This run uses the IHP SG13G2 PDK with a modified .lib file. The gates' delay, capacitance and power values were changed, so the results differ from those of the original IHP SG13G2. The other PDK files (.lef, .gds, wire RC) are unchanged.

<file path="src/rtl/tl_pkg.sv">
// rtl/tl_pkg.sv - shared encodings and sizes for the transaction-layer VC scheduler
// Contents: FSM state encoding, channel count, counter width, threshold width.
package tl_pkg;

   localparam int NUM_VC = 4;
   localparam int IDX_W  = 2;
   localparam int CNT_W  = 5;
   localparam int THR_W  = 3;

   typedef enum logic [2:0] {
      ST_RESET  = 3'd0,
      ST_INIT   = 3'd1,
      ST_IDLE   = 3'd2,
      ST_ACTIVE = 3'd3,
      ST_ERROR  = 3'd4
   } tl_state_e;

endpackage

</file>
<file path="src/rtl/rr_arbiter4.sv">
// rtl/rr_arbiter4.sv - combinational 4-way round-robin arbiter
// Ports:
//   req     in  [3:0]  request vector (one bit per VC)
//   ptr     in  [1:0]  index of the last granted VC
//   gnt     out [3:0]  one-hot grant, zero when no request
//   gnt_idx out [1:0]  binary index of the grant
module rr_arbiter4
   import tl_pkg::*;
(
   input  logic [NUM_VC-1:0] req,
   input  logic [IDX_W-1:0]  ptr,
   output logic [NUM_VC-1:0] gnt,
   output logic [IDX_W-1:0]  gnt_idx
);

   logic [IDX_W-1:0] cand;
   logic             found;

   // Search ptr+1, ptr+2, ptr+3 and finally ptr itself; the 2-bit add wraps mod 4.
   always_comb begin
      gnt     = '0;
      gnt_idx = '0;
      cand    = '0;
      found   = 1'b0;
      for (int k = 1; k <= NUM_VC; k++) begin
         cand = ptr + k[IDX_W-1:0];
         if (!found && req[cand]) begin
            found       = 1'b1;
            gnt[cand]   = 1'b1;
            gnt_idx     = cand;
         end
      end
   end

endmodule

</file>
<file path="src/rtl/tl_vc_scheduler.sv">
// rtl/tl_vc_scheduler.sv - PCIe transaction-layer VC scheduler with hysteresis flow control
// Ports:
//   clk, reset       clock; asynchronous active-low reset
//   init             hold in INIT and sample thresholds
//   umbral_alto/bajo output-FIFO stop / resume thresholds
//   vc_empty         empty flags of VC FIFOs 0..3
//   fifo_error       overflow/underflow flags (bits 0..3 VC FIFOs, bit 4 output FIFO)
//   out_count        output FIFO occupancy
//   req, idx         forwarded-word counter readback request
//   pop_vc           one-hot pop to VC FIFOs (combinational)
//   push_out,sel_out output FIFO push and data select, one cycle behind pop_vc
//   idle, state      FSM status
//   pause            hysteresis flag
//   contador, valid  counter readback value and strobe
module tl_vc_scheduler
   import tl_pkg::*;
(
   input  logic              clk,
   input  logic              reset,
   input  logic              init,
   input  logic [THR_W-1:0]  umbral_alto,
   input  logic [THR_W-1:0]  umbral_bajo,
   input  logic [NUM_VC-1:0] vc_empty,
   input  logic [NUM_VC:0]   fifo_error,
   input  logic [3:0]        out_count,
   input  logic              req,
   input  logic [IDX_W-1:0]  idx,
   output logic [NUM_VC-1:0] pop_vc,
   output logic              push_out,
   output logic [IDX_W-1:0]  sel_out,
   output logic              idle,
   output logic [2:0]        state,
   output logic              pause,
   output logic [CNT_W-1:0]  contador,
   output logic              valid
);

   tl_state_e         state_q, state_d;
   logic [THR_W-1:0]  alto_q, bajo_q;
   logic              pause_q;
   logic [IDX_W-1:0]  ptr_q;
   logic [CNT_W-1:0]  cnt_q [NUM_VC];
   logic [NUM_VC-1:0] vc_req, gnt;
   logic [IDX_W-1:0]  gnt_idx;
   logic              any_req, any_err, pop_ok, below_alto;

   assign vc_req     = ~vc_empty;
   assign any_req    = |vc_req;
   assign any_err    = |fifo_error;
   assign below_alto = out_count < {1'b0, alto_q};

   rr_arbiter4 u_arb (
      .req     (vc_req),
      .ptr     (ptr_q),
      .gnt     (gnt),
      .gnt_idx (gnt_idx)
   );

   // The comparison against umbral_alto is live (not just via pause) so the pop
   // stops in the very cycle the level reaches the threshold.
   assign pop_ok = (state_q == ST_ACTIVE) && !pause_q && below_alto && any_req;
   assign pop_vc = pop_ok ? gnt : '0;

   assign state = state_q;
   assign idle  = (state_q == ST_IDLE);
   assign pause = pause_q;

   always_comb begin
      state_d = state_q;
      case (state_q)
         ST_RESET:  state_d = ST_INIT;
         ST_INIT:   if (!init) state_d = ST_IDLE;
         ST_IDLE: begin
            if (any_err)      state_d = ST_ERROR;
            else if (init)    state_d = ST_INIT;
            else if (any_req) state_d = ST_ACTIVE;
         end
         ST_ACTIVE: begin
            if (any_err)                     state_d = ST_ERROR;
            else if (init)                   state_d = ST_INIT;
            else if (&vc_empty && !pop_ok)   state_d = ST_IDLE;
         end
         ST_ERROR:  state_d = ST_ERROR;
         default:   state_d = ST_RESET;
      endcase
   end

   always_ff @(posedge clk or negedge reset) begin
      if (!reset) begin
         state_q  <= ST_RESET;
         alto_q   <= '0;
         bajo_q   <= '0;
         pause_q  <= 1'b0;
         ptr_q    <= 2'd3;
         push_out <= 1'b0;
         sel_out  <= '0;
         contador <= '0;
         valid    <= 1'b0;
         for (int i = 0; i < NUM_VC; i++) cnt_q[i] <= '0;
      end else begin
         state_q  <= state_d;
         push_out <= pop_ok;
         sel_out  <= pop_ok ? gnt_idx : '0;

         if (pop_ok) ptr_q <= gnt_idx;

         if (state_q == ST_INIT) begin
            alto_q <= umbral_alto;
            bajo_q <= umbral_bajo;
            for (int i = 0; i < NUM_VC; i++) cnt_q[i] <= '0;
         end else if (pop_ok) begin
            cnt_q[gnt_idx] <= cnt_q[gnt_idx] + 1'b1;
         end

         // Set is tested first so it wins when the thresholds overlap.
         // Outside IDLE/ACTIVE the thresholds may be stale, so pause is kept clear
         // there (and frozen in ERROR).
         if (state_q == ST_IDLE || state_q == ST_ACTIVE) begin
            if (!below_alto)                          pause_q <= 1'b1;
            else if (out_count <= {1'b0, bajo_q})     pause_q <= 1'b0;
         end else if (state_q != ST_ERROR) begin
            pause_q <= 1'b0;
         end

         // Reads the pre-increment register value when the same VC pops this cycle.
         if (state_q == ST_RESET) begin
            contador <= '0;
            valid    <= 1'b0;
         end else if (req) begin
            contador <= (state_q == ST_INIT) ? '0 : cnt_q[idx];
            valid    <= 1'b1;
         end else begin
            valid    <= 1'b0;
         end
      end
   end

endmodule

</file>
<file path="config.mk">
export PLATFORM = ihp-sg13g2
export DESIGN_NAME = tl_vc_scheduler
export DESIGN_NICKNAME = d
export VERILOG_FILES = /design/src/rtl/tl_pkg.sv /design/src/rtl/rr_arbiter4.sv /design/src/rtl/tl_vc_scheduler.sv
export SDC_FILE = /design/constraint.sdc
export NUM_CORES = 1
export LEC_CHECK = 0
export ABC_AREA = 1
export BUFFER_PORTS_ARGS = -buffer_cell sg13g2_buf_4
export CAP_MARGIN = 40
export CORE_MARGIN = 24
export CORE_UTILIZATION = 55
export DETAILED_ROUTE_END_ITERATION = 10
export LIB_FILES = /design/modified/sg13g2_stdcell_typ_1p20V_25C.lib
export PLACE_DENSITY = 0.86
export SYNTH_ARGS = -nofsm -noshare
export SYNTH_HDL_FRONTEND = slang
export SYNTH_SLANG_ARGS = --single-unit
export TNS_END_PERCENT = 20
</file>
<file path="constraint.sdc">
create_clock -name clk -period 2.3 [get_ports clk]
set_clock_uncertainty 0.05 [all_clocks]
set_input_delay 0.345 -clock clk [delete_from_list [all_inputs] [get_ports clk]]
set_output_delay 0.345 -clock clk [all_outputs]
set_load 0.02 [all_outputs]
</file>
<file path="ihp-sg13g2_excerpts/config.mk">
# Excerpt of ihp-sg13g2/config.mk
# The design's config.mk overrides what is set with ?=.
export DONT_USE_CELLS += \
sg13g2_lgcp_1 \
sg13g2_sighold \
sg13g2_slgcp_1 \
sg13g2_dfrbp_2
export MIN_ROUTING_LAYER    ?= Metal2
export MAX_ROUTING_LAYER    ?= Metal5
</file>
<file path="ihp-sg13g2_excerpts/tech.lef">
# Excerpt of ihp-sg13g2/lef/sg13g2_tech.lef
LAYER Metal1
  TYPE ROUTING ;
  DIRECTION HORIZONTAL ;
  PITCH 0.42 ;
  WIDTH 0.16 ;
END Metal1
LAYER Metal2
  TYPE ROUTING ;
  DIRECTION VERTICAL ;
  PITCH 0.48 ;
  WIDTH 0.20 ;
END Metal2
LAYER Metal3
  TYPE ROUTING ;
  DIRECTION HORIZONTAL ;
  PITCH 0.42 ;
  WIDTH 0.20 ;
END Metal3
LAYER Metal4
  TYPE ROUTING ;
  DIRECTION VERTICAL ;
  PITCH 0.48 ;
  WIDTH 0.20 ;
END Metal4
LAYER Metal5
  TYPE ROUTING ;
  DIRECTION HORIZONTAL ;
  PITCH 0.42 ;
  WIDTH 0.20 ;
END Metal5
# Excerpt of ihp-sg13g2/lef/sg13g2_stdcell.lef
SITE CoreSite
  CLASS CORE ;
  SIZE 0.48 BY 3.78 ;
END CoreSite
</file>
<file path="ihp-sg13g2_excerpts/setRC.tcl">
# Excerpt of ihp-sg13g2/setRC.tcl
# kohm/um and pF/um, for estimates until the routed wires are extracted.
set_layer_rc -layer Metal2 -resistance 2.53519E-03 -capacitance 1.69121E-04
set_layer_rc -layer Metal3 -resistance 1.54329E-03 -capacitance 1.82832E-04
set_layer_rc -layer Metal4 -resistance 6.31424E-04 -capacitance 1.66454E-04
set_layer_rc -layer Metal5 -resistance 6.84051E-04 -capacitance 8.57431E-05
set_wire_rc -signal -resistance 2.07259E-03 -capacitance 1.73072E-04
set_wire_rc -clock -resistance 2.48603E-03 -capacitance 1.44812E-04
</file>
<file path="ihp-sg13g2_excerpts/modified/cells.lib">
/* Modified .lib (not the original IHP SG13G2 values) */
/* An excerpt, not the whole library; the values are the modified ones that the flow read. Cells:
   for some kinds of gate, the type with the most instances after synthesis of run 1. It also covers
   part of the worst setup path after layout of run 1. Some of that path's arcs have their delay
   table, with only the index points near the path's slews and loads. Where several tables fit an
   arc's edges, the slowest sets its delay; tables that set no delay on this path are left out.
   Further tables are examples, with their first few index points only. Other cells, attributes and
   tables are omitted. */
/* /design/modified/sg13g2_stdcell_typ_1p20V_25C.lib (modified) */
library (sg13g2_stdcell_typ_1p20V_25C) {
  delay_model : table_lookup;
  capacitive_load_unit (1,pf);
  leakage_power_unit : "1pW";
  time_unit : "1ns";
  voltage_unit : "1V";
  input_threshold_pct_fall : 50;
  input_threshold_pct_rise : 50;
  nom_voltage : 1.2;
  output_threshold_pct_fall : 50;
  output_threshold_pct_rise : 50;
  slew_lower_threshold_pct_fall : 20;
  slew_lower_threshold_pct_rise : 20;
  slew_upper_threshold_pct_fall : 80;
  slew_upper_threshold_pct_rise : 80;
  power_lut_template (POWER_7x7ds1) {
    variable_1 : input_transition_time;
    variable_2 : total_output_net_capacitance;
  }
  lu_table_template (TIMING_DELAY_7x7ds1) {
    variable_1 : input_net_transition;
    variable_2 : total_output_net_capacitance;
  }
  power_lut_template (passive_POWER_7x1ds1) {
    variable_1 : input_transition_time;
  }
  cell (sg13g2_a21oi_1) {
    area : 9.072;
    cell_leakage_power : 96.1607;
    pin (Y) {
      direction : "output";
      function : "!((A1*A2)+B1)";
    }
    pin (A1) {
      direction : "input";
      capacitance : 0.00415921;
    }
    pin (A2) {
      direction : "input";
      capacitance : 0.0042083;
    }
    pin (B1) {
      direction : "input";
      capacitance : 0.00397204;
    }
  }
  cell (sg13g2_a22oi_1) {
    area : 10.8486;
    pin (Y) {
      direction : "output";
      function : "!((A1*A2)+(B1*B2))";
      timing () {
        related_pin : "B2";
        timing_sense : negative_unate;
        timing_type : combinational;
        when : "(A1 * !A2)";
        cell_fall (TIMING_DELAY_7x7ds1) {
          index_1 ("0.0186, 0.0966, 0.174");
          index_2 ("0.001, 0.0234");
          values ( \
            "0.0301043, 0.111802", \
            "0.0520698, 0.148265", \
            "0.0645356, 0.179678" \
          );
        }
      }
    }
    pin (A1) {
      direction : "input";
      capacitance : 0.00428298;
    }
    pin (A2) {
      direction : "input";
      capacitance : 0.00427205;
    }
    pin (B1) {
      direction : "input";
      capacitance : 0.00419226;
    }
    pin (B2) {
      direction : "input";
      capacitance : 0.00416124;
    }
  }
  cell (sg13g2_and2_1) {
    area : 9.072;
    cell_leakage_power : 94.9509;
    pin (X) {
      direction : "output";
      function : "(A*B)";
      timing () {
        related_pin : "A";
        timing_sense : positive_unate;
        timing_type : combinational;
        cell_rise (TIMING_DELAY_7x7ds1) {
          index_1 ("0.0186, 0.0966");
          index_2 ("0.001, 0.0234, 0.039");
          values ( \
            "0.0934795, 0.190466, 0.252087", \
            "0.138867, 0.237225, 0.29874" \
          );
        }
      }
    }
    pin (A) {
      direction : "input";
      capacitance : 0.0029748;
    }
    pin (B) {
      direction : "input";
      capacitance : 0.00296726;
    }
  }
  cell (sg13g2_buf_1) {
    area : 7.2576;
    cell_leakage_power : 70.6029;
    pin (X) {
      direction : "output";
      function : "A";
    }
    pin (A) {
      direction : "input";
      capacitance : 0.00224076;
    }
  }
  cell (sg13g2_buf_2) {
    area : 9.072;
    pin (X) {
      direction : "output";
      function : "A";
      timing () {
        related_pin : "A";
        timing_sense : positive_unate;
        timing_type : combinational;
        cell_rise (TIMING_DELAY_7x7ds1) {
          index_1 ("0.0186, 0.0966, 0.174, 0.3294");
          index_2 ("0.001, 0.0468, 0.078");
          values ( \
            "0.0678426, 0.152704, 0.20566", \
            "0.113145, 0.199315, 0.252212", \
            "0.142457, 0.230419, 0.283398", \
            "0.184878, 0.277958, 0.330073" \
          );
        }
      }
    }
    pin (A) {
      direction : "input";
      capacitance : 0.00259307;
    }
  }
  cell (sg13g2_dfrbpq_1) {
    area : 48.9888;
    cell_leakage_power : 331.835;
    pin (Q) {
      direction : "output";
      function : "IQ";
    }
    pin (CLK) {
      direction : "input";
      capacitance : 0.00404373;
      internal_power () {
        rise_power (passive_POWER_7x1ds1) {
          index_1 ("0.0186, 0.0966, 0.174");
          values ( \
            "0.0125934, 0.012153, 0.0121831" \
          );
        }
      }
    }
    pin (D) {
      direction : "input";
      capacitance : 0.00207265;
    }
    pin (RESET_B) {
      direction : "input";
      capacitance : 0.00742652;
    }
    ff (IQ,IQN) {
      clear : "RESET_B'";
      clocked_on : "CLK";
      next_state : "D";
    }
  }
  cell (sg13g2_dfrbpq_2) {
    area : 50.8032;
    pin (Q) {
      direction : "output";
      function : "IQ";
      timing () {
        related_pin : "CLK";
        timing_sense : non_unate;
        timing_type : rising_edge;
        cell_rise (TIMING_DELAY_7x7ds1) {
          index_1 ("0.0186, 0.0966, 0.174");
          index_2 ("0.0468, 0.078");
          values ( \
            "0.24403, 0.28846", \
            "0.282321, 0.326717", \
            "0.308505, 0.35286" \
          );
        }
      }
    }
    pin (CLK) {
      direction : "input";
      capacitance : 0.00405743;
    }
    pin (D) {
      direction : "input";
      capacitance : 0.00207799;
    }
    pin (RESET_B) {
      direction : "input";
      capacitance : 0.00749085;
    }
    ff (IQ,IQN) {
      clear : "RESET_B'";
      clocked_on : "CLK";
      next_state : "D";
    }
  }
  cell (sg13g2_inv_1) {
    area : 5.4432;
    cell_leakage_power : 72.4537;
    pin (Y) {
      direction : "output";
      function : "!(A)";
      timing () {
        related_pin : "A";
        timing_sense : negative_unate;
        timing_type : combinational;
        cell_rise (TIMING_DELAY_7x7ds1) {
          index_1 ("0.0186, 0.0966");
          index_2 ("0.001, 0.0234, 0.039");
          values ( \
            "0.0310527, 0.128194, 0.193487", \
            "0.0601484, 0.192342, 0.260236" \
          );
        }
      }
      internal_power () {
        related_pin : "A";
        rise_power (POWER_7x7ds1) {
          index_1 ("0.0186, 0.0966");
          index_2 ("0.001, 0.0234");
          values ( \
            "0.00176131, 0.00226493", \
            "0.00176079, 0.00198459" \
          );
        }
      }
    }
    pin (A) {
      direction : "input";
      capacitance : 0.00344094;
    }
  }
  cell (sg13g2_mux2_1) {
    area : 18.144;
    cell_leakage_power : 194.608;
    pin (X) {
      direction : "output";
      function : "(!S*A0)+(S*A1)";
      timing () {
        related_pin : "A0";
        timing_sense : positive_unate;
        timing_type : combinational;
        cell_rise (TIMING_DELAY_7x7ds1) {
          index_1 ("0.0186, 0.0966");
          index_2 ("0.001, 0.0234");
          values ( \
            "0.0762072, 0.144328", \
            "0.110464, 0.178905" \
          );
        }
      }
    }
    pin (A0) {
      direction : "input";
      capacitance : 0.0035313;
    }
    pin (A1) {
      direction : "input";
      capacitance : 0.00366345;
    }
    pin (S) {
      direction : "input";
      capacitance : 0.00641389;
    }
  }
  cell (sg13g2_nand2_1) {
    area : 7.2576;
    cell_leakage_power : 64.184;
    pin (Y) {
      direction : "output";
      function : "!(A*B)";
    }
    pin (A) {
      direction : "input";
      capacitance : 0.00297251;
    }
    pin (B) {
      direction : "input";
      capacitance : 0.00306746;
    }
  }
  cell (sg13g2_nand2_2) {
    area : 10.8864;
    pin (Y) {
      direction : "output";
      function : "!(A*B)";
      timing () {
        related_pin : "A";
        timing_sense : negative_unate;
        timing_type : combinational;
        cell_rise (TIMING_DELAY_7x7ds1) {
          index_1 ("0.0186, 0.0966");
          index_2 ("0.001, 0.0468");
          values ( \
            "0.0265782, 0.112701", \
            "0.0506635, 0.168158" \
          );
        }
      }
    }
    pin (A) {
      direction : "input";
      capacitance : 0.00575937;
    }
    pin (B) {
      direction : "input";
      capacitance : 0.00588452;
    }
  }
  cell (sg13g2_nor2_1) {
    area : 7.2576;
    cell_leakage_power : 43.9495;
    pin (Y) {
      direction : "output";
      function : "!(A+B)";
      timing () {
        related_pin : "B";
        timing_sense : negative_unate;
        timing_type : combinational;
        cell_fall (TIMING_DELAY_7x7ds1) {
          index_1 ("0.0186, 0.0966");
          index_2 ("0.001, 0.0234");
          values ( \
            "0.0208418, 0.0700536", \
            "0.0410367, 0.113792" \
          );
        }
      }
      internal_power () {
        related_pin : "B";
        rise_power (POWER_7x7ds1) {
          index_1 ("0.0186, 0.0966");
          index_2 ("0.001, 0.0234");
          values ( \
            "0.00199674, 0.00237021", \
            "0.00192217, 0.00214379" \
          );
        }
      }
    }
    pin (A) {
      direction : "input";
      capacitance : 0.00325353;
    }
    pin (B) {
      direction : "input";
      capacitance : 0.00312339;
    }
  }
  cell (sg13g2_o21ai_1) {
    area : 9.072;
    cell_leakage_power : 84.8488;
    pin (Y) {
      direction : "output";
      function : "!((A1+A2)*B1)";
      timing () {
        related_pin : "A1";
        timing_sense : negative_unate;
        timing_type : combinational;
        cell_rise (TIMING_DELAY_7x7ds1) {
          index_1 ("0.0186, 0.0966");
          index_2 ("0.001, 0.0234");
          values ( \
            "0.082215, 0.275061", \
            "0.117278, 0.314919" \
          );
        }
      }
    }
    pin (A1) {
      direction : "input";
      capacitance : 0.00438302;
    }
    pin (A2) {
      direction : "input";
      capacitance : 0.00434278;
    }
    pin (B1) {
      direction : "input";
      capacitance : 0.00417252;
    }
  }
  cell (sg13g2_xnor2_1) {
    area : 14.5152;
    cell_leakage_power : 114.913;
    pin (Y) {
      direction : "output";
      function : "!(A^B)";
    }
    pin (A) {
      direction : "input";
      capacitance : 0.00668993;
    }
    pin (B) {
      direction : "input";
      capacitance : 0.00605509;
    }
  }
  cell (sg13g2_xor2_1) {
    area : 14.5152;
    pin (X) {
      direction : "output";
      function : "(A^B)";
      timing () {
        related_pin : "B";
        timing_sense : positive_unate;
        timing_type : combinational;
        when : "!A";
        cell_rise (TIMING_DELAY_7x7ds1) {
          index_1 ("0.0186, 0.0966, 0.174, 0.3294");
          index_2 ("0.001, 0.0234");
          values ( \
            "0.101808, 0.276552", \
            "0.144399, 0.322097", \
            "0.173356, 0.351157", \
            "0.216109, 0.394347" \
          );
        }
      }
    }
    pin (A) {
      direction : "input";
      capacitance : 0.00683687;
    }
    pin (B) {
      direction : "input";
      capacitance : 0.00611138;
    }
  }
}
</file>
# results with the modified .lib
# Cells and area after synthesis of run 1, for the excerpt's cell types
[synth_cell_usage]
columns = ["cell", "count", "total_area_um2"]
rows = [
  ["nor2_1", 70, 508.0],
  ["inv_1", 56, 304.8],
  ["dfrbpq_1", 41, 2008.5],
  ["nand2_1", 34, 246.8],
  ["a21oi_1", 29, 263.1],
  ["o21ai_1", 21, 190.5],
  ["a22oi_1", 12, 130.2],
  ["nand2_2", 5, 54.4],
  ["buf_1", 5, 36.3],
  ["and2_1", 3, 27.2],
  ["mux2_1", 2, 36.3],
  ["xnor2_1", 1, 14.5],
  ["xor2_1", 1, 14.5],
  ["types not in the excerpt (14)", 67, 716.7],
  ["all cells", 347, 4551.9],
]

# Slew, load and delay along the final worst setup path of run 1
# Extracted parasitics: loads include the wires, and delays are computed at the effective capacitance, not at the whole load.
[layout_launch]
path_type = "register -> register"
launch_clock_arrival_ns = 0.2822
[layout_arcs]
columns = ["cell", "arc", "edge_in_out", "wire_delay_in_ns", "input_transition_ns", "fanout", "load_pF", "cell_delay_ns", "out_arrival_ns"]
rows = [
  ["dfrbpq_2", "CLK -> Q", "rise -> rise", 0.0000, 0.0582, 6, 0.0572, 0.2779, 0.5601],
  ["inv_8", "A -> Y", "rise -> fall", 0.0007, 0.1253, 7, 0.0412, 0.0825, 0.6433],
  ["buf_8", "A -> X", "fall -> fall", 0.0004, 0.0569, 4, 0.0183, 0.1058, 0.7495],
  ["nor2_1", "A -> Y", "fall -> rise", 0.0001, 0.0284, 2, 0.0085, 0.0846, 0.8341],
  ["nor2_1", "B -> Y", "rise -> fall", 0.0000, 0.0886, 1, 0.0065, 0.0562, 0.8904],
  ["nor2_2", "B -> Y", "fall -> rise", 0.0001, 0.0425, 2, 0.0171, 0.0847, 0.9752],
  ["nor3_2", "B -> Y", "rise -> fall", 0.0003, 0.0839, 2, 0.0101, 0.0593, 1.0348],
  ["inv_1", "A -> Y", "fall -> rise", 0.0001, 0.0449, 1, 0.0052, 0.0613, 1.0961],
  ["nor2b_1", "A -> Y", "rise -> fall", 0.0000, 0.0500, 1, 0.0075, 0.0459, 1.1421],
  ["nor3_2", "A -> Y", "fall -> rise", 0.0001, 0.0344, 8, 0.0449, 0.2574, 1.3996],
  ["buf_1", "A -> X", "rise -> rise", 0.0009, 0.2911, 1, 0.0066, 0.1731, 1.5736],
  ["nor3_2", "C -> Y", "rise -> fall", 0.0000, 0.0544, 1, 0.0070, 0.0382, 1.6119],
  ["nor2_2", "A -> Y", "fall -> rise", 0.0000, 0.0448, 2, 0.0103, 0.0720, 1.6840],
  ["nand2_2", "A -> Y", "rise -> fall", 0.0001, 0.0628, 3, 0.0167, 0.1015, 1.7856],
  ["nand2_2", "A -> Y", "fall -> rise", 0.0001, 0.0855, 4, 0.0266, 0.1103, 1.8960],
  ["xor2_1", "B -> X", "rise -> rise", 0.0004, 0.0985, 1, 0.0093, 0.2108, 2.1072],
  ["buf_2", "A -> X", "rise -> rise", 0.0001, 0.1452, 4, 0.0259, 0.1787, 2.2861],
  ["a22oi_1", "B2 -> Y", "rise -> fall", 0.0004, 0.0789, 1, 0.0050, 0.0637, 2.3503],
  ["inv_1", "A -> Y", "fall -> rise", 0.0001, 0.0627, 1, 0.0028, 0.0569, 2.4073],
]
[layout_capture]
arrival_ns = 2.4073
required_ns = 2.4158
setup_slack_ns = 0.0085

# results with the modified .lib
==> flow_metrics.py, run 1 <==
metrics = {
    "run_status": {
        "status": "complete, no violations",
    },
    "yosys": {
        "syn_nets": 372,
        "synth_cell_types": 27,
        "yosysWarnings": 1,
        "synth_top_flop_cell": "dfrbpq_1",
        "synth_area_um2": 4552,
        "synth_cells": 347,
        "synth_seq_cells": 41,
        "seq_area_frac_synth_pct": 44.13,
        "syn_area_per_cell_um2": 13.12,
    },
    "sta": {
        "setup_violations": 0,
        "rsz0062_at_grt": "true",
        "slew_headroom_pct": 84.85,
        "drv_slew": 0,
        "hold_ws_ns": 0.1880,
        "worst_slew_pin_slew_ns": 0.3799,
        "setup_ws_ns": 0.008468,
        "max_freq_ghz": 0.4364,
        "finalWorstPathRequiredPeriod_ns": 2.292,
        "drv_fanout": 0,
        "finalCritPeriodShare_pct": 99.63,
        "tns_ns": 0,
        "final_hold_viol_count": 0,
    },
    "power_and_ir_drop": {
        "finalPower_w": 0.003389,
        "ir_drop_mv": 8.754,
        "p_leak_nw": 119.4,
        "power_density_nw_per_um2": 569.8,
    },
    "grt": {
        "grt-ovfl-total": 0,
        "grt_pass1_vias": 2449,
        "grt.total_usage_pct": 6.938,
        "metal4_usage_pct": 0.09497,
        "grtUsagemetal3_pct": 10.26,
        "grt_max_degree": 9,
        "grt_first_pass_wirelength_mm": 15.39,
        "antenna_found_initial": 0,
        "use_metal2_pct": 18.35,
        "busiest_layer": "Metal2",
    },
    "cells_and_area": {
        "layout_commonest_cell": "nor2_1",
        "nets": 473,
        "drive_gt1_share_pct": 26.71,
        "fin_util_pct": 75.41,
        "final_cell_mix": "62 x nor2_1, 57 x buf_4, 54 x inv_1, 45 x buf_1, 39 x dfrbpq_1",
        "n_antenna_cell": 0,
        "fillCellCount": 346,
        "syn2layout_area_growth_pct": 30.65,
    },
    "worst_setup_path": {
        "crit_arrival_ns": 2.41,
        "cp.buffers_inverters": 6,
        "path_cells": "inv_8 -> buf_8 -> nor2_1 -> nor2_1 -> nor2_2 -> nor3_2 -> inv_1 -> nor2b_1 -> nor3_2 -> buf_1 -> nor3_2 -> nor2_2 -> nand2_2 -> nand2_2 -> xor2_1 -> buf_2 -> a22oi_1 -> inv_1",
        "worstSetupStartpointType": "flop",
        "reg2reg_depth": 18,
        "startpoint": "ptr_q[0]",
        "crit_required_ns": 2.42,
        "cp_slowest_stage_delay_ns": 0.28,
        "crit_family": "simple AND/OR/NAND/NOR gates",
        "cp-end-kind": "flop",
        "cp_max_fo": 8,
        "timing.rr.start": "ptr_q[0]",
        "crit_cells": 18,
        "cp_slowest_cell": "dfrbpq_2",
        "crit_type": "reg2reg",
        "critPathMostFrequentCell": "nor3_2",
    },
    "place": {
        "pre_cts_ws_ns": 0.01491,
        "portBuffers": 42,
        "hpwl_mm": 7.456,
        "gp_congestion": 0.5003,
    },
    "cts": {
        "cts_htree_levels": 3,
        "root_buffer": "buf_4",
        "clkTransAtPathRegs_ns": 0.07,
        "insertion_delay_ns": 0.29,
        "cts_buffer_depth": 2,
        "cts_sinks": 41,
        "numCtsBuffers": 9,
        "cts_tree": "done",
        "cts_hold_buf": 0,
    },
    "routing": {
        "wl_per_cell_um": 23.21,
        "drt_iter0_markers": 306,
        "wl_metal4_um": 775,
        "drc": 0,
        "wl_metal2_mm": 5.419,
        "wl_metal3_mm": 4.257,
        "vias": 2686,
        "viasPerCell": 5.929,
        "wl_mm": 10.51,
        "antenna_left": 0,
        "firstDrtPassIters": 4,
    },
    "floorplanning": {
        "ios": 43,
        "core-area_um2": 7887,
        "dieArea_um2": 19310,
        "row_count": 23,
        "die_width_um": 139.0,
        "nWellTaps": 0,
        "start_util_pct": 57.72,
        "dieHeight_um": 139.0,
    },
    "min_path": {
        "whs_path_depth": 3,
        "hold_start": "umbral_bajo[0]",
        "holdCritPathClass": "in2reg",
    },
    "flow_run": {
        "drv_cap": 0,
    },
}
-- cells by family after synthesis --
kind of cell	Yosys count	synth area share, %
and+or+nand+nor	170	31.37
AOI/OAI and AO/OA	66	13.98
buffers and inverters	66	9.088
DFF	41	44.13
xor gates and xnor gates	2	0.6378
muxes	2	0.7972
-- synth_stat cells, types with 4 or more instances --
| master | number | area share, % |
|---|---|---|
| nand3_1 | 4 | 0.80 |
| a21oi_1 | 29 | 5.8 |
| a22oi_1 | 12 | 2.9 |
| nor2_1 | 70 | 11 |
| o21ai_1 | 21 | 4.2 |
| nor2b_1 | 8 | 1.6 |
| buf_1 | 5 | 0.80 |
| nand2_2 | 5 | 1.2 |
| dfrbpq_1 | 41 | 44 |
| inv_1 | 56 | 6.7 |
| nand2_1 | 34 | 5.4 |
| nor2_2 | 16 | 3.8 |
| nor4_1 | 4 | 0.96 |
| nor3_1 | 20 | 4.0 |
-- area by class of cell --
type	instances	area [um^2]	area share, %
multi-input cells	240	2232	37.52
flip-flops and latches	41	2012	33.83
repair buffers	97	1123	18.88
inverters	59	348.4	5.857
clock buffers	16	232.2	3.905
-- final timing paths --
kind	end	slack, ns
setup / recovery	cnt_q[12]	0.008
hold / removal	bajo_q[0]	0.19
setup reg to reg	cnt_q[12]	0.008
hold reg to reg	pause	0.27
max in group asynchronous	valid	1.35
min in group asynchronous	cnt_q[4]	0.25
-- what timing repair did --
item | CTS | global route
setup endpoints to repair | 6 | 18
setup buffers | 1 | 32
gates resized for setup | 9 | 33
hold endpoints to repair | 0 | 0
pin swaps | 0 | 17
cloned | 0 | 0
-- metrics by stage --
stage	instance area [um^2]	std cells
CTS	5512	421
detailed placement	5240	404
finish	5948	453
global route	5948	453
floorplan	4552	347
global placement	5240	404
-- registers in the layout, indices dropped and copies added (netlist names) --
signal,count
cnt_q,20
contador,5
alto_q,3
bajo_q,3
state,3
ptr_q,2
sel_out,2
pause,1
push_out,1
valid,1
-- report_power, final --
group | internal, W | switching, W
clock network | 0.000356 | 0.000211
registers | 0.00128 | 0.0000786
logic | 0.000669 | 0.000792
total | 0.00231 | 0.00108
-- layer usage --
| metal | vias to the layer above | part of all wire [%] |
|---|---|---|
| Metal4 | 5 | 7.4 |
| Metal1 | 1353 | - |
| Metal3 | 134 | 40 |
| Metal2 | 1194 | 52 |
| Metal5 | - | 0.57 |
-- worst register-to-register path, stage by stage (launching register included) --
cell	delay, ns
dfrbpq_2	0.28
inv_8	0.08
buf_8	0.11
nor2_1	0.08
nor2_1	0.06
nor2_2	0.08
nor3_2	0.06
inv_1	0.06
nor2b_1	0.05
nor3_2	0.26
buf_1	0.17
nor3_2	0.04
nor2_2	0.07
nand2_2	0.10
nand2_2	0.11
xor2_1	0.21
buf_2	0.18
a22oi_1	0.06
inv_1	0.06
No activity file was read; power rests on OpenSTA's default activity.
==> run 2: changes to the inputs <==
--- a/config.mk
+++ b/config.mk
@@ -9,10 +9,10 @@
 export BUFFER_PORTS_ARGS = -buffer_cell sg13g2_buf_4
 export CAP_MARGIN = 40
 export CORE_MARGIN = 24
-export CORE_UTILIZATION = 55
+export CORE_UTILIZATION = 52
 export DETAILED_ROUTE_END_ITERATION = 10
 export LIB_FILES = /design/modified/sg13g2_stdcell_typ_1p20V_25C.lib
-export PLACE_DENSITY = 0.86
+export PLACE_DENSITY = 0.85
 export SYNTH_ARGS = -nofsm -noshare
 export SYNTH_HDL_FRONTEND = slang
 export SYNTH_SLANG_ARGS = --single-unit
==> constraint.sdc (replaced) <==
create_clock -name clk -period 2.1 [get_ports clk]
set_clock_uncertainty 0.05 [all_clocks]
set_input_delay 0.315 -clock clk [delete_from_list [all_inputs] [get_ports clk]]
set_output_delay 0.315 -clock clk [all_outputs]
set_load 0.02 [all_outputs]
# results with the modified .lib
==> run 2 against run 1 <==
Sequential cell count stayed put. The run now ends with setup timing unresolved. First-iteration DRC count down 23%. Critical endpoint is now cnt_q[4]. Sequential power grew 9%. Critical path depth is the same.
==> flow_metrics.py, run 2 (synthesis gave the netlist of run 1 again) <==
metrics = {
    "cells_and_area": {
        "drive_gt1_share_pct": 31.59,
        "nets": 498,
        "regMostFlops": "cnt_q",
        "syn2layout_area_growth_pct": 37.70,
        "finalInstanceArea_um2": 6269,
        "fillCellCount": 359,
        "final_cell_mix": "60 x buf_1, 55 x buf_4, 54 x nor2_1, 52 x inv_1, 40 x dfrbpq_1",
        "layout_commonest_cell": "buf_1",
        "n_antenna_cell": 0,
        "largest_register_ff_count": 20,
        "top_regs": "cnt_q: 20 flops, contador: 5 flops",
    },
    "grt": {
        "grt-ovfl-total": 0,
        "grt_max_degree": 9,
        "grt_pass1_vias": 2630,
        "antenna_found_initial": 0,
        "grt_first_pass_wirelength_mm": 16.66,
        "grt.total_usage_pct": 7.387,
    },
    "power_and_ir_drop": {
        "seqPwrFrac_pct": 36.4,
        "clkPwrFrac_pct": 15.2,
        "combPwrFrac_pct": 48.4,
        "p_int_w": 0.002715,
        "ir_drop_mv": 5.960,
        "p_leak_nw": 136.0,
        "power_density_nw_per_um2": 649.0,
        "p_sw_w": 0.001354,
        "switching_share_pct": 33.27,
    },
    "floorplanning": {
        "ios": 43,
        "nWellTaps": 0,
        "die_width_um": 141.6,
        "dieHeight_um": 141.6,
        "dieArea_um2": 20040,
        "core-area_um2": 8448,
        "row_count": 24,
        "start_util_pct": 53.89,
    },
    "worst_setup_path": {
        "timing.rr.start": "ptr_q[0]",
        "cp_max_fo": 6,
        "crit_type": "reg2reg",
        "reg2reg_depth": 18,
        "cp-end-kind": "flop",
        "worstSetupStartpointType": "flop",
        "worstReg2RegEnd": "cnt_q[4]",
        "crit_arrival_ns": 2.47,
        "crit_required_ns": 2.22,
        "rrSetupSlack_ns": -0.26,
    },
    "sta": {
        "drv_slew": 0,
        "finalWorstPathRequiredPeriod_ns": 2.359,
        "worst_slew_pin_slew_ns": 0.3686,
        "setup_violations": 20,
        "drv_fanout": 0,
        "setup_ws_ns": -0.2586,
        "final_hold_viol_count": 0,
        "rsz0062_at_grt": "true",
        "finalCritPeriodShare_pct": 112.3,
        "max_freq_ghz": 0.4240,
        "slew_headroom_pct": 85.30,
        "tns_ns": -3.856,
    },
    "cts": {
        "numCtsBuffers": 9,
        "cts_htree_levels": 3,
        "cts_hold_buf": 0,
        "root_buffer": "buf_4",
        "clkTransAtPathRegs_ns": 0.07,
        "cts_tree": "done",
        "cts_sinks": 41,
        "cts_buffer_depth": 2,
        "insertion_delay_ns": 0.29,
    },
    "routing": {
        "drt_iter0_markers": 235,
        "firstDrtPassIters": 4,
        "wl_per_cell_um": 25.01,
        "wl_metal3_mm": 4.533,
        "wl_mm": 11.96,
        "drc": 0,
        "vias": 2864,
        "viasPerCell": 5.992,
        "wl_metal2_mm": 6.202,
        "wl_metal4_mm": 1.167,
        "antenna_left": 0,
    },
    "run_status": {
        "violations": "setup timing",
        "status": "complete, but fails checks",
    },
    "place": {
        "portBuffers": 42,
        "gp_congestion": 0.5044,
        "hpwl_mm": 7.833,
        "placedInstanceArea_um2": 5496,
    },
    "min_path": {
        "whs_path_depth": 3,
        "whs_endpoint": "bajo_q[1]",
        "hold_start": "umbral_bajo[1]",
        "holdCritPathClass": "in2reg",
    },
    "flow_run": {
        "drv_cap": 0,
    },
}
run 2: cell count changes in the layout (fill, tap and decap cells not counted), moves of 4 or more:
cell / before / now
buf_2: 4 / 13
inv_2: 2 / 6
nor2_2: 24 / 32
buf_1: 45 / 60
a21oi_1: 29 / 25
a21oi_2: 0 / 4
nor2_1: 62 / 54
run 2: metrics by stage:
step / setup WS (ns) / utilization [%] / cells / hold WS, ns / power (W)
after global placement: -0.02882 / 65.06 / 436 / 0.2395 / 0.002697
after floorplan: 0.1556 / - / 347 / 0.2541 / 0.002280
after CTS: -0.04425 / 69.85 / 462 / 0.1468 / 0.003533
after global routing: -0.3871 / 74.21 / 478 / 0.1385 / 0.004240
final: -0.2586 / 74.21 / 478 / 0.1623 / 0.004068
after detailed placement: -0.08876 / 65.06 / 436 / 0.2511 / 0.002734
run 2: repair_timing:
item / in CTS / in global routing
endpoints found under the hold margin: 0 / 0
pin swaps: 9 / 29
setup buffers: 10 / 16
gates resized for setup: 20 / 49
endpoints found under the setup margin: 18 / 22
run 2: worst max path at each step:
stage / from / endpoint / cells past startpoint
finish: ptr_q[0] / cnt_q[4] / 18
floorplan: vc_empty[2] / cnt_q[2] / 15
detailed placement: vc_empty[1] / cnt_q[4] / 18
CTS: ptr_q[0] / cnt_q[12] / 17
global placement: vc_empty[0] / cnt_q[2] / 18
global route: ptr_q[0] / cnt_q[4] / 18
run 2: final cells by class:
cell class	count	area [um^2]	share of cell area (%)
sequential	41	2010	32.07
inverter	59	344.7	5.499
multi-input combinational	240	2326	37.11
timing repair buffer	122	1355	21.62
clock buffer	16	232.2	3.705
run 2: per-layer routing:
metal | part of all wire, % | GRT usage, % | vias to the layer above
Metal1 | - | - | 1400
Metal2 | 52 | 20.06 | 1282
Metal3 | 38 | 10.39 | 175
Metal4 | 9.8 | 0.3047 | 7
Metal5 | 0.45 | 0 | -
run 2: worst max-delay path, cell delays in order, from the launching register on:
cell and delay [ns]:
dfrbpq_2 0.28, buf_8 0.13, nor2b_2 0.10, nor2_2 0.05, buf_1 0.12, nor2_1 0.09
nor2_1 0.09, a21oi_2 0.07, nand2_2 0.16, buf_1 0.15, nor2_2 0.09, buf_2 0.15
a21oi_1 0.08, inv_1 0.07, nor2b_1 0.06, nor4_1 0.20, nor2_2 0.11, nand2_1 0.08
nand2_1 0.08
run 2: power groups by stage:
stage / logic [W] / registers, W / clock network (W)
2_1_floorplan: 0.000772 / 0.00151 / 0
3_3_place_gp: 0.00122 / 0.00148 / 0
3_5_place_dp: 0.00125 / 0.00149 / 0
4_1_cts: 0.00144 / 0.00147 / 0.000623
5_1_grt: 0.00209 / 0.00149 / 0.000657
6_report: 0.00197 / 0.00148 / 0.000619
==> run 3: changes to the inputs <==
--- a/config.mk
+++ b/config.mk
@@ -11,6 +11,7 @@
 export CORE_MARGIN = 24
 export CORE_UTILIZATION = 52
 export DETAILED_ROUTE_END_ITERATION = 10
+export GPL_TIMING_DRIVEN = 0
 export LIB_FILES = /design/modified/sg13g2_stdcell_typ_1p20V_25C.lib
 export PLACE_DENSITY = 0.85
 export SYNTH_ARGS = -nofsm -noshare
# results with the modified .lib
==> run 3 against run 2 <==
The run still ends with setup timing unresolved. Non-clock buffer count decreased by 16. Die area did not move. Clock-buffer cell count did not move. Critical path depth grew 2. Sequential power barely moved. Cell count is 3.3% lower. Sequential share of layout area up 0.58 points. Hold slack got worse by 0.0088 ns. Combinational power down 6%. Largest cell class unchanged.
==> flow_metrics.py, run 3 (synthesis gave the netlist of run 1 again) <==
metrics = {
    "run_status": {
        "status": "complete, but fails checks",
        "violations": "setup timing",
    },
    "power_and_ir_drop": {
        "finalPower_w": 0.003967,
        "ir_drop_mv": 5.125,
        "p_leak_nw": 138.6,
        "power_density_nw_per_um2": 643.6,
    },
    "grt": {
        "grt.total_usage_pct": 7.362,
        "grt_pass1_vias": 2607,
        "antenna_found_initial": 0,
        "grt-ovfl-total": 0,
        "grt_first_pass_wirelength_mm": 16.39,
        "grt_max_degree": 9,
    },
    "routing": {
        "vias": 2748,
        "drt_iter0_markers": 274,
        "viasPerCell": 5.948,
        "antenna_left": 0,
        "wl_per_cell_um": 24.19,
        "wl_mm": 11.18,
        "drc": 0,
        "firstDrtPassIters": 5,
    },
    "sta": {
        "finalWorstPathRequiredPeriod_ns": 2.296,
        "setup_ws_ns": -0.1959,
        "tns_ns": -2.171,
        "slew_headroom_pct": 81.33,
        "max_freq_ghz": 0.4356,
        "drv_slew": 0,
        "drv_fanout": 0,
        "finalCritPeriodShare_pct": 109.3,
        "rsz0062_at_grt": "true",
        "setup_violations": 22,
        "worst_slew_pin_slew_ns": 0.4681,
        "final_hold_viol_count": 0,
    },
    "cells_and_area": {
        "drive_gt1_share_pct": 32.90,
        "top_regs": "cnt_q: 20 flops, contador: 5 flops",
        "nets": 482,
        "regMostFlops": "cnt_q",
        "largest_register_ff_count": 20,
        "layout_commonest_cell": "buf_4",
        "final-instance-count-excl-fill": 462,
        "final_cell_mix": "54 x buf_4, 53 x inv_1, 49 x buf_1, 48 x nor2_1, 39 x dfrbpq_1",
        "n_antenna_cell": 0,
        "syn2layout_area_growth_pct": 35.39,
    },
    "worst_setup_path": {
        "crit_arrival_ns": 2.42,
        "worstSetupStartpointType": "flop",
        "crit_required_ns": 2.23,
        "cp-end-kind": "flop",
        "crit_type": "reg2reg",
        "cp_max_fo": 7,
    },
    "floorplanning": {
        "row_count": 24,
        "die_width_um": 141.6,
        "nWellTaps": 0,
        "dieArea_um2": 20040,
        "start_util_pct": 53.89,
        "ios": 43,
        "dieHeight_um": 141.6,
        "core-area_um2": 8448,
    },
    "cts": {
        "insertion_delay_ns": 0.30,
        "cts_htree_levels": 3,
        "root_buffer": "buf_4",
        "numCtsBuffers": 9,
        "clkTransAtPathRegs_ns": 0.06,
        "cts_sinks": 41,
        "cts_hold_buf": 0,
        "cts_buffer_depth": 2,
        "cts_tree": "done",
    },
    "place": {
        "hpwl_mm": 7.511,
        "placed_cells": 401,
        "portBuffers": 40,
        "gp_congestion": 0.4948,
    },
    "flow_run": {
        "drv_cap": 0,
    },
    "min_path": {
        "holdCritPathClass": "in2reg",
    },
}
## run 3: per-layer routing
layer / global-route usage (%) / up-vias / wire length, um
Metal1: - / 1373 / -
Metal2: 19.62 / 1219 / 5781
Metal3: 10.54 / 154 / 4412
Metal4: 0.4453 / 2 / 971
Metal5: 0 / - / 10
## run 3: path summary, 6_finish.rpt
check                                from   endpoint  slack (ns)  cells after the start
max                              ptr_q[0]  cnt_q[19]       -0.20                     20
max reg2reg                      ptr_q[0]  cnt_q[19]       -0.20                     20
min                        umbral_bajo[0]  bajo_q[0]        0.15                      3
max in group asynchronous           reset   cnt_q[5]        1.02                      3
min in group asynchronous           reset   ptr_q[0]        0.46                      2
min reg2reg                         pause      pause        0.26                      2
## run 3: cell type report
type / instances / area [um^2]
inverter: 59 / 342.9
fill: 382 / 2284
timing repair buffer: 99 / 1132
multi-input combinational: 240 / 2344
buffer: 7 / 99.79
sequential: 41 / 2012
clock buffer: 16 / 232.2
## run 3: through the flow
step	hold WS [ns]	util [%]	worst slack [ns]	cell area, um^2
2_1_floorplan	0.2541	-	0.1556	4552
3_3_place_gp	0.2381	60.76	-0.2235	5133
3_5_place_dp	0.2437	61.96	-0.5066	5235
4_1_cts	0.1413	69.52	-0.06839	5873
5_1_grt	0.1290	72.96	-0.3099	6164
6_report	0.1535	72.96	-0.1959	6164
## run 3: power breakdown
part / total (W) / switching (W) / internal [W]
clock: 0.000627 / 0.000236 / 0.000390
sequential: 0.00148 / 0.0000810 / 0.00140
combinational: 0.00186 / 0.000994 / 0.000862
## run 3: repair_timing
| action | in CTS | in global routing |
|---|---|---|
| setup buffers | 27 | 19 |
| setup endpoints to repair | 24 | 24 |
| pin swaps | 17 | 28 |
| gates resized for setup | 41 | 38 |
## run 3: worst max-delay path: stages, from the launching register on
cell and delay [ns]:
dfrbpq_2 0.24, inv_4 0.05, buf_8 0.09, buf_16 0.09, nor2_2 0.03, nor2_2 0.07
nand2_2 0.11, nor3_2 0.15, inv_1 0.08, nor2b_1 0.08, nor3_2 0.07, buf_2 0.13
nor3_2 0.10, nor2_2 0.06, nand2_2 0.09, nand2_2 0.14, nor3_2 0.15, nor2b_2 0.05
nor2_2 0.13, nand2_1 0.13, nand2_1 0.07
